[src/rtl/memory_arbiter.sv]
// rtl/memory_arbiter.sv - shares one single-ported, variable-latency memory between the fetch and data ports
module memory_arbiter #(
    parameter int ADDR_W          = 16,
    parameter int DATA_W          = 16,
    parameter int MAX_DATA_STREAK = 4
) (
    input  logic              clock,
    input  logic              reset,
    input  logic              if_req,
    input  logic [ADDR_W-1:0] if_addr,
    input  logic              if_abort,
    output logic [DATA_W-1:0] if_rdata,
    output logic              if_valid,
    output logic              if_stall,
    input  logic              mem_req,
    input  logic              mem_we,
    input  logic              mem_byte_en,
    input  logic [ADDR_W-1:0] mem_addr,
    input  logic [DATA_W-1:0] mem_wdata,
    output logic [DATA_W-1:0] mem_rdata,
    output logic              mem_valid,
    output logic              mem_stall,
    output logic              ram_req,
    output logic              ram_we,
    output logic              ram_byte_en,
    output logic [ADDR_W-1:0] ram_addr,
    output logic [DATA_W-1:0] ram_wdata,
    input  logic              ram_ready,
    input  logic [DATA_W-1:0] ram_rdata
);

    localparam int SW = $clog2(MAX_DATA_STREAK + 1);
    localparam logic [SW-1:0] STREAK_MAX = SW'(MAX_DATA_STREAK);

    typedef enum logic [1:0] {
        IDLE   = 2'd0,
        ACCESS = 2'd1,
        RESP   = 2'd2
    } state_t;

    state_t        state;
    logic          owner_mem;
    logic          abort_pend;
    logic [SW-1:0] streak;
    logic          grant_if;

    // Data port has priority unless it has starved a waiting fetch for the full streak
    assign grant_if  = if_req & (~mem_req | (streak == STREAK_MAX));
    assign if_stall  = if_req & ~if_valid;
    assign mem_stall = mem_req & ~mem_valid;

    always_ff @(posedge clock or negedge reset) begin
        if (!reset) begin
            state       <= IDLE;
            owner_mem   <= 1'b0;
            abort_pend  <= 1'b0;
            streak      <= '0;
            ram_req     <= 1'b0;
            ram_we      <= 1'b0;
            ram_byte_en <= 1'b0;
            ram_addr    <= '0;
            ram_wdata   <= '0;
            if_rdata    <= '0;
            if_valid    <= 1'b0;
            mem_rdata   <= '0;
            mem_valid   <= 1'b0;
        end else begin
            if_valid  <= 1'b0;
            mem_valid <= 1'b0;
            case (state)
                IDLE: begin
                    if (if_req || mem_req) begin
                        ram_req   <= 1'b1;
                        state     <= ACCESS;
                        owner_mem <= ~grant_if;
                        if (grant_if) begin
                            ram_addr    <= if_addr;
                            ram_wdata   <= '0;
                            ram_we      <= 1'b0;
                            ram_byte_en <= 1'b0;
                            streak      <= '0;
                            abort_pend  <= if_abort;
                        end else begin
                            ram_addr    <= mem_addr;
                            ram_wdata   <= mem_wdata;
                            ram_we      <= mem_we;
                            ram_byte_en <= mem_byte_en;
                            if (!if_req)
                                streak <= '0;
                            else if (streak != STREAK_MAX)
                                streak <= streak + SW'(1);
                        end
                    end
                end
                ACCESS: begin
                    if (ram_ready) begin
                        ram_req    <= 1'b0;
                        state      <= RESP;
                        abort_pend <= 1'b0;
                        if (owner_mem) begin
                            mem_valid <= 1'b1;
                            if (!ram_we)
                                mem_rdata <= ram_rdata;
                        end else if (!abort_pend && !if_abort) begin
                            if_rdata <= ram_rdata;
                            if_valid <= 1'b1;
                        end
                    end else if (!owner_mem && if_abort) begin
                        abort_pend <= 1'b1;
                    end
                end
                RESP: begin
                    state <= IDLE;
                end
                default: begin
                    state   <= IDLE;
                    ram_req <= 1'b0;
                end
            endcase
        end
    end

endmodule

[config.mk]
export PLATFORM = asap7
export DESIGN_NAME = memory_arbiter
export DESIGN_NICKNAME = d
export VERILOG_FILES = /design/src/rtl/memory_arbiter.sv
export SDC_FILE = /design/constraint.sdc
export NUM_CORES = 1
export LEC_CHECK = 0
export BUFFER_PORTS_ARGS = -buffer_cell BUFx2_ASAP7_75t_R
export CAP_MARGIN = 20
export CORE_MARGIN = 0.75
export CORE_UTILIZATION = 40
export CORNER = BC
export CTS_BUF_LIST = BUFx2_ASAP7_75t_R BUFx4_ASAP7_75t_R BUFx8_ASAP7_75t_R
export CTS_CLUSTER_DIAMETER = 50
export DETAILED_ROUTE_END_ITERATION = 16
export GPL_TIMING_DRIVEN = 0
export PLACE_DENSITY = 0.66
export RECOVER_POWER = 50
export SLEW_MARGIN = 20
export SYNTH_ARGS = -nofsm -noshare
export SYNTH_HDL_FRONTEND = slang
export SYNTH_SLANG_ARGS = --single-unit
[constraint.sdc]
# times in ps, capacitances in fF
create_clock -name clock -period 230 [get_ports clock]
set_clock_uncertainty 15 [all_clocks]
set_input_delay 46 -clock clock [delete_from_list [all_inputs] [get_ports clock]]
set_output_delay 46 -clock clock [all_outputs]
set_load 1 [all_outputs]
# After elaboration in Yosys (flattened, before gate mapping)
# Index checks and enable logic that the tools add are counted.
classes:
  eq_ne: 9
  bitwise_logic: 11
  reduce_logical: 15
  addsub: 1
  mux: 25
ops:
  columns: ["op", "count"]
  rows:
  - ["$mux W16", 2]
  - ["$mux W1", 15]
  - ["$reduce_and A4 Y1", 3]
  - ["$mux W3", 3]
  - ["$not A1 Y1", 7]
  - ["$ne A2 B2 Y1 const B", 3]
  - ["$ne A3 B3 Y1 const B", 2]
  - ["$reduce_and A3 Y1", 2]
  - ["$mux W2", 2]
  - ["$pmux W2 S2", 1]
  - ["$reduce_and A2 Y1", 2]
  - ["$add A3 B1 Y3 const B", 1]
  - ["$and A1 B1 Y1", 3]
  - ["$eq A3 B3 Y1 const B", 1]
  - ["$logic_not A1 Y1", 3]
  - ["$ne A3 B1 Y1 const B", 1]
  - ["$pmux W1 S3", 1]
  - ["$eq A2 B1 Y1 const B", 1]
  - ["$eq A2 B2 Y1 const B", 1]
  - ["$logic_and A1 B1 Y1", 2]
  - ["$logic_not A2 Y1", 1]
  - ["$pmux W1 S2", 1]
  - ["$reduce_bool A2 Y1", 1]
  - ["$logic_or A1 B1 Y1", 1]
  - ["$or A1 B1 Y1", 1]
totals:
  wordCells: 74
  reg_bits: 76

# Logic depth before layout (Yosys ltp)
# Gate-level depths: netlist (run 1).
logic_depth:
  depth_word: 6
  depth_mapped: 8

# Least setup slack after synthesis (run 1)
# Ideal clock, no wire load.
synth_path:
  path_kind: "register to register"
  from: "reg state[1]"
  to: "reg mem_rdata[10]"
  stages_incl_launch_ff: 7
  setup_slack_ps: 22.7
  setup_ps: 14.7
  arrival_ps: 177.6
  period_less_slack_ps: 207.3
  path_buffers: 1
  required_time_ps: 200.3
  cell_sequence: "DFFASRHQNx1 > INVx3 > OR3x2 > OR3x4 > BUFx3 > NAND2x1 > OA21x2"
synth_between:
  elab_chain_cells: 2
synth_lines:
  columns: ["element", "line", "text"]
  rows:
  - ["start: declaration", "41", "state_t state;"]
  - ["start signal: assignment", "54", "state <= IDLE;"]
  - ["start signal: assignment", "74", "state <= ACCESS;"]
  - ["start signal: assignment", "98", "state <= RESP;"]
  - ["$eq A2 B1 Y1", "70", "case (state)"]
  - ["$reduce_and A4 Y1 (no line)", null, null]
  - ["end signal: assignment", "103", "mem_rdata <= ram_rdata;"]
  - ["end: declaration", "20", "output logic [DATA_W-1:0] mem_rdata,"]
# No other way between the ends.
# A chain may end at the register's enable or synchronous reset.

# Final worst setup path (run 1)
layout_path:
  from: "reg state[1]"
  to: "reg mem_rdata[3]"
# Same word-level chain as after synthesis.

==> results.yml, run 1 <==
cts:
  postCtsHoldBufs: 17
  cts_max_level: 3
  cts_setup_buffers: 0
  cts_sinks: 76
  clk_pin_slew_ps: 17
  cts_tree: "done"
  insertion_delay_ps: 46
  cts-root-buf: "BUFx4"
  clk_path_buf_depth: 2
  cts_resized: 0
  cts_made_buffers: 9
grt:
  grt_pass1_vias: 4025
  grt_max_degree: 34
  grtUsageTotal_pct: 8.60
  gr-total-overflow: 0
  grt_pass1_wl_um: 1840
worst_hold_path:
  hp-class: "in2reg"
  worst_hold_path.num_cells: 3
  hold_path_end: "ram_wdata[6]"
  hold_start: "mem_wdata[6]"
yosys:
  synth-seq-cells: 76
  ys_types: 28
  yosysWarnings: 1
  syn_avg_cell_area_um2: 0.141
  synthesis.instances: 377
  synthesis.area_um2: 53.0
  ys_seq_area_share_pct: 54.4
timing:
  rsz0062_at_grt: "false"
  slew_violations: 0
  finalSetupViolCount: 0
  fmax_ghz: 4.50
  hold_viol_final: 0
  finalCriticalPeriod_ps: 222
  slew_headroom_pct: 62.3
  setup_ws_ps: 7.92
  totalNegativeSetupSlack_ps: 0
  finalCritPeriodShare_pct: 96.6
  worstMarginPinSlew_ps: 121
job:
  drv_cap: 0
cells_and_area:
  finalInstanceArea_um2: 72.1
  drive_gt1_share_pct: 41.0
  nFillCells: 713
  syn2layout_area_growth_pct: 36.1
  antenna_cells: 0
  final_util_pct: 55.3
  num-nets-final: 698
outcome:
  status: "finished, final reports clean"
floorplan:
  start_util_pct: 40.6
  row_count: 42
  pin_count: 143
  die_h_um: 13.0
  die_w_um: 13.0
  die_area_um2: 169
  coreArea_um2: 130
critical_path:
  r2r-end: "mem_rdata[3]"
  worstPathRequired_ps: 249
  critical_path.endpoint_type: "register"
  r2r_setup_slack_ps: 8
  arrival_ps: 241
  reg2reg_depth: 6
  critPathKind: "reg2reg"
  path_max_fanout: 10
  crit_path_start_kind: "register"
  timing.rr.start: "state[1]"
power_and_ir_drop:
  p_leak_nw: 34.5
  vdd_drop_max_uv: 8380
  power_density_nw_per_um2: 33200
route:
  via_per_inst: 5.74
  dr.pass1.iters: 3
  ant_nets: 0
  wl_um: 1150
  drc: 0
  vias: 4107
  drt_iter0_drc: 90
  post_drt_wl_per_cell_um: 1.61
place:
  place_area_um2: 69.6
  place_hpwl_um: 872
  gp_congestion: 0.530
  numPortBuffers: 142
  pre_cts_slack_ps: 3.38
[where the power goes]
| part | internal [W] | leakage (nW) | switching [W] | total, W |
|---|---|---|---|---|
| Sequential | 0.000839 | 9.03 | 0.000165 | 0.00100 |
| Combinational | 0.000597 | 24.4 | 0.000492 | 0.00109 |
| Clock | 0.000138 | 1.08 | 0.000164 | 0.000302 |
| Total | 0.00157 | 34.5 | 0.000821 | 0.00239 |
[cell type report]
| cell class | instances | area [µm²] | share of cell area, % |
|---|---|---|---|
| Buffer | 19 | 1.92 | 2.67 |
| Clock buffer | 14 | 1.39 | 1.92 |
| Clock inverter | 2 | 0.117 | 0.162 |
| Inverter | 96 | 4.27 | 5.93 |
| Multi-Input combinational cell | 185 | 17.9 | 24.9 |
| Sequential cell | 76 | 28.8 | 40.0 |
| Tap cell | 84 | 2.45 | 3.40 |
| Tie cell | 76 | 3.32 | 4.61 |
| Timing Repair Buffer | 163 | 11.9 | 16.5 |
[worst max-delay path, stage by stage, from the launching register on]
cell	delay, ps
DFFASRHQNx1	57
INVx3	9
OR3x2	32
OR3x4	39
BUFx3	25
NAND2x1	12
OA21x2	17
[cell families after synthesis]
kind of cell           count (synthesis)  share of synthesized area [%]
AND/OR/NAND/NOR                       88                           14.7
XOR/XNOR                               1                          0.303
AO/OA/AOI/OAI                         96                           18.8
buffers and inverters                115                           11.7
other                                  1                         0.0826
flip-flops                            76                           54.4
[synth_stat cells]
cell / count / area [µm²]
INVx1: 94 / 4.11
DFFASRHQNx1: 76 / 28.8
NAND2x1: 36 / 3.15
AO21x1: 26 / 2.27
AND3x1: 22 / 1.92
OA21x2: 19 / 1.94
NOR2x1: 17 / 1.49
OA211x2: 17 / 1.98
AOI21x1: 16 / 1.87
AO21x2: 13 / 1.33
BUFx2: 12 / 0.875
AND2x2: 6 / 0.525
AO32x1: 4 / 0.467
BUFx3: 3 / 0.262
AND4x1: 2 / 0.204
BUFx12f: 2 / 0.525
BUFx4f: 1 / 0.117
BUFx6f: 1 / 0.146
INVx3: 1 / 0.0729
INVx4: 1 / 0.0875
OAI21x1: 1 / 0.117
OR2x2: 1 / 0.0875
OR3x1: 1 / 0.0875
OR3x2: 1 / 0.102
OR3x4: 1 / 0.131
OR4x1: 1 / 0.102
TIEHIx1: 1 / 0.0437
XOR2x2: 1 / 0.160
[worst max-delay path by stage]
stage | to | start | cells after the start
floorplan | mem_rdata[10] | state[1] | 6
global placement | ram_addr[15] | if_req | 8
detailed placement | ram_addr[13] | if_req | 8
CTS | mem_rdata[3] | state[1] | 6
global route | mem_rdata[3] | state[1] | 6
finish | mem_rdata[3] | state[1] | 6
[per-layer routing]
layer	track usage, %	wire [µm]	vias to the layer above
M5	2.89	52	2
M6	0	0	0
M1	-	-	1592
M3	16.2	519	275
M4	3.99	119	78
M7	0	0	-
M2	19.5	456	2160
[registers in the layout, indices dropped and copies added, names as in the netlist, 2 cells and up]
name and cells:
if_rdata 16, mem_rdata 16, ram_addr 16, ram_wdata 16, streak 3, state 2
[cells in the final DEF (no fill, tap or decap), types with 2 or more instances in the layout]
| cell | netlist | final |
|---|---|---|
| BUFx12f | 2 | 2 |
| AO21x1 | 26 | 26 |
| TIEHIx1 | 1 | 76 |
| DFFASRHQNx1 | 76 | 76 |
| INVx1 | 94 | 94 |
| BUFx4 | 0 | 9 |
| AOI21x1 | 16 | 16 |
| OA21x2 | 19 | 19 |
| AO32x1 | 4 | 4 |
| BUFx2 | 12 | 179 |
| INVx2 | 0 | 2 |
| AND4x1 | 2 | 2 |
| AND2x2 | 6 | 6 |
| OA211x2 | 17 | 17 |
| BUFx3 | 3 | 3 |
| AO21x2 | 13 | 13 |
| NAND2x1 | 36 | 36 |
| AND3x1 | 22 | 22 |
| NOR2x1 | 17 | 17 |
[through the flow]
step                      hold WS (ps)  cells  total power (W)
after CTS                        0.608    713          0.00241
after floorplan                   14.1    452          0.00174
final                             3.08    715          0.00239
after global routing            0.0764    715          0.00249
after detailed placement          24.3    680          0.00211
after global placement            24.2    678          0.00210
Note: power is estimated with default switching activity, not from simulation.
==> inputs of run 2 (changes only) <==
--- a/config.mk
+++ b/config.mk
@@ -10,3 +10,3 @@
 export CORE_MARGIN = 0.75
-export CORE_UTILIZATION = 40
+export CORE_UTILIZATION = 26
 export CORNER = BC
@@ -16,3 +16,3 @@
 export GPL_TIMING_DRIVEN = 0
-export PLACE_DENSITY = 0.66
+export PLACE_DENSITY = 0.47
 export RECOVER_POWER = 50
--- a/constraint.sdc
+++ b/constraint.sdc
@@ -5,2 +5,2 @@
 set_output_delay 46 -clock clock [all_outputs]
-set_load 1 [all_outputs]
+set_load 5 [all_outputs]
==> run 2 against run 1 <==
  * Global-route usage is 2.2 points lower
  * Maximum frequency hardly changed
  * Sequential share of layout area is 0.88 points lower
  * Wire length is 9.4% higher
  * Clock power hardly changed
  * Largest cell class unchanged
  * Largest power group unchanged
==> results.yml, run 2 (synthesis results as in run 1) <==
outcome:
  status: "finished, final reports clean"
timing:
  worstMarginPinSlew_ps: 103
  finalCritPeriodShare_pct: 96.6
  rsz0062_at_grt: "false"
  finalSetupViolCount: 0
  totalNegativeSetupSlack_ps: 0
  slew_violations: 0
  holdWs_ps: 2.71
  fmax_ghz: 4.50
  finalCriticalPeriod_ps: 222
  hold_viol_final: 0
  slew_headroom_pct: 67.9
route:
  post_drt_wl_per_cell_um: 1.68
  drc: 0
  via_per_inst: 5.54
  vias: 4149
  dr.pass1.iters: 2
  drt_iter0_drc: 145
  ant_nets: 0
  wl_um: 1260
cells_and_area:
  antenna_cells: 0
  finalInstanceArea_um2: 73.7
  mostFrequentLayoutCells: "BUFx2, INVx1, DFFASRHQNx1, TIEHIx1, NAND2x1"
  syn2layout_area_growth_pct: 39.1
  drive_gt1_share_pct: 42.3
  layout_commonest_cell: "BUFx2"
  num-nets-final: 712
  nFillCells: 1082
critical_path:
  crit_path_start_kind: "register"
  critical_path.endpoint_type: "register"
  arrival_ps: 241
  worstPathRequired_ps: 249
  cp_slowest_cell: "DFFASRHQNx1"
  cp_cell_sequence: "AND2x2 > AO32x1 > BUFx2 > BUFx2 > OA211x2 > AOI21x1"
  path_max_fanout: 10
  slowest_delay_ps: 57
  critPathKind: "reg2reg"
  crit_top_cell: "BUFx2"
grt:
  grtUsageTotal_pct: 6.41
  grt_pass1_vias: 4080
  grt_max_degree: 30
  grt_pass1_wl_um: 2010
  gr-total-overflow: 0
cts:
  insertion_delay_ps: 47
  cts_tree: "done"
  cts_sinks: 76
  cts_made_buffers: 9
  cts-root-buf: "BUFx4"
  clk_pin_slew_ps: 19
  clk_path_buf_depth: 2
  cts_max_level: 3
place:
  numPortBuffers: 142
  gp_congestion: 0.533
  place_hpwl_um: 943
  place_area_um2: 70.3
floorplan:
  row_count: 52
  coreArea_um2: 200
  pin_count: 143
  die_h_um: 15.8
  die_area_um2: 249
  start_util_pct: 26.5
  die_w_um: 15.8
power_and_ir_drop:
  vdd_drop_max_uv: 5800
  power_density_nw_per_um2: 37100
  p_leak_nw: 35.2
worst_hold_path:
  hp-class: "in2reg"
job:
  drv_cap: 0
==> run 2: cell type report <==
cell class / count / area, µm² / area share [%]
flip-flops and latches: 76 / 28.8 / 39.1
plain buffers: 19 / 1.95 / 2.65
repair buffers: 177 / 12.9 / 17.5
well taps: 104 / 3.03 / 4.11
inverters: 96 / 4.27 / 5.80
clock inverters: 5 / 0.321 / 0.435
clock buffers: 11 / 1.17 / 1.58
multi-input cells: 185 / 17.9 / 24.3
tie cells: 76 / 3.32 / 4.51
==> run 2: timing repair <==
item / in CTS / in global routing
gates resized for setup: 0 / 1
setup buffers: 0 / 0
hold endpoints to repair: 55 / 12
setup endpoints to repair: 0 / 6
hold buffers: 21 / 12
==> run 2: worst paths after layout <==
kind	start	end	slack, ps	cells after the start
max	streak[0]	ram_addr[4]	8	6
min	mem_wdata[8]	ram_wdata[8]	3	3
max reg2reg	streak[0]	ram_addr[4]	8	6
min reg2reg	ram_addr[13]	ram_addr[13]	24	1
max in group asynchronous	reset	ram_wdata[5]	55	4
min in group asynchronous	reset	mem_rdata[3]	3	2
==> run 2: critical path, delay by kind of cell, from the launching register on <==
| family | cells | cell delay, ps |
|---|---|---|
| compound gates | 3 | 62 |
| flops | 1 | 57 |
| buf+inv | 2 | 48 |
| simple gates | 1 | 23 |
==> run 2: routing by layer <==
metal	vias up	track usage, %	routed length, µm
M1	1620	-	-
M2	2227	14.9	531
M3	227	11.6	554
M4	75	2.95	115
M5	0	2.26	54
M6	0	0	0
M7	-	0	0
==> run 2: where the power goes <==
part	switching, W	total (W)	internal, W
combinational	0.000813	0.00142	0.000611
clock	0.000178	0.000305	0.000127
sequential	0.000165	0.00100	0.000839
==> run 2: metrics by stage <==
stage          std cells  utilization, %  worst slack [ps]  total power (W)
2_1_floorplan        452               -              22.7          0.00206
3_3_place_gp         698            34.8              2.97          0.00244
3_5_place_dp         700            35.1              2.83          0.00244
4_1_cts              737            36.6              4.69          0.00276
5_1_grt              749            36.8             0.671          0.00284
6_report             749            36.8              7.78          0.00273
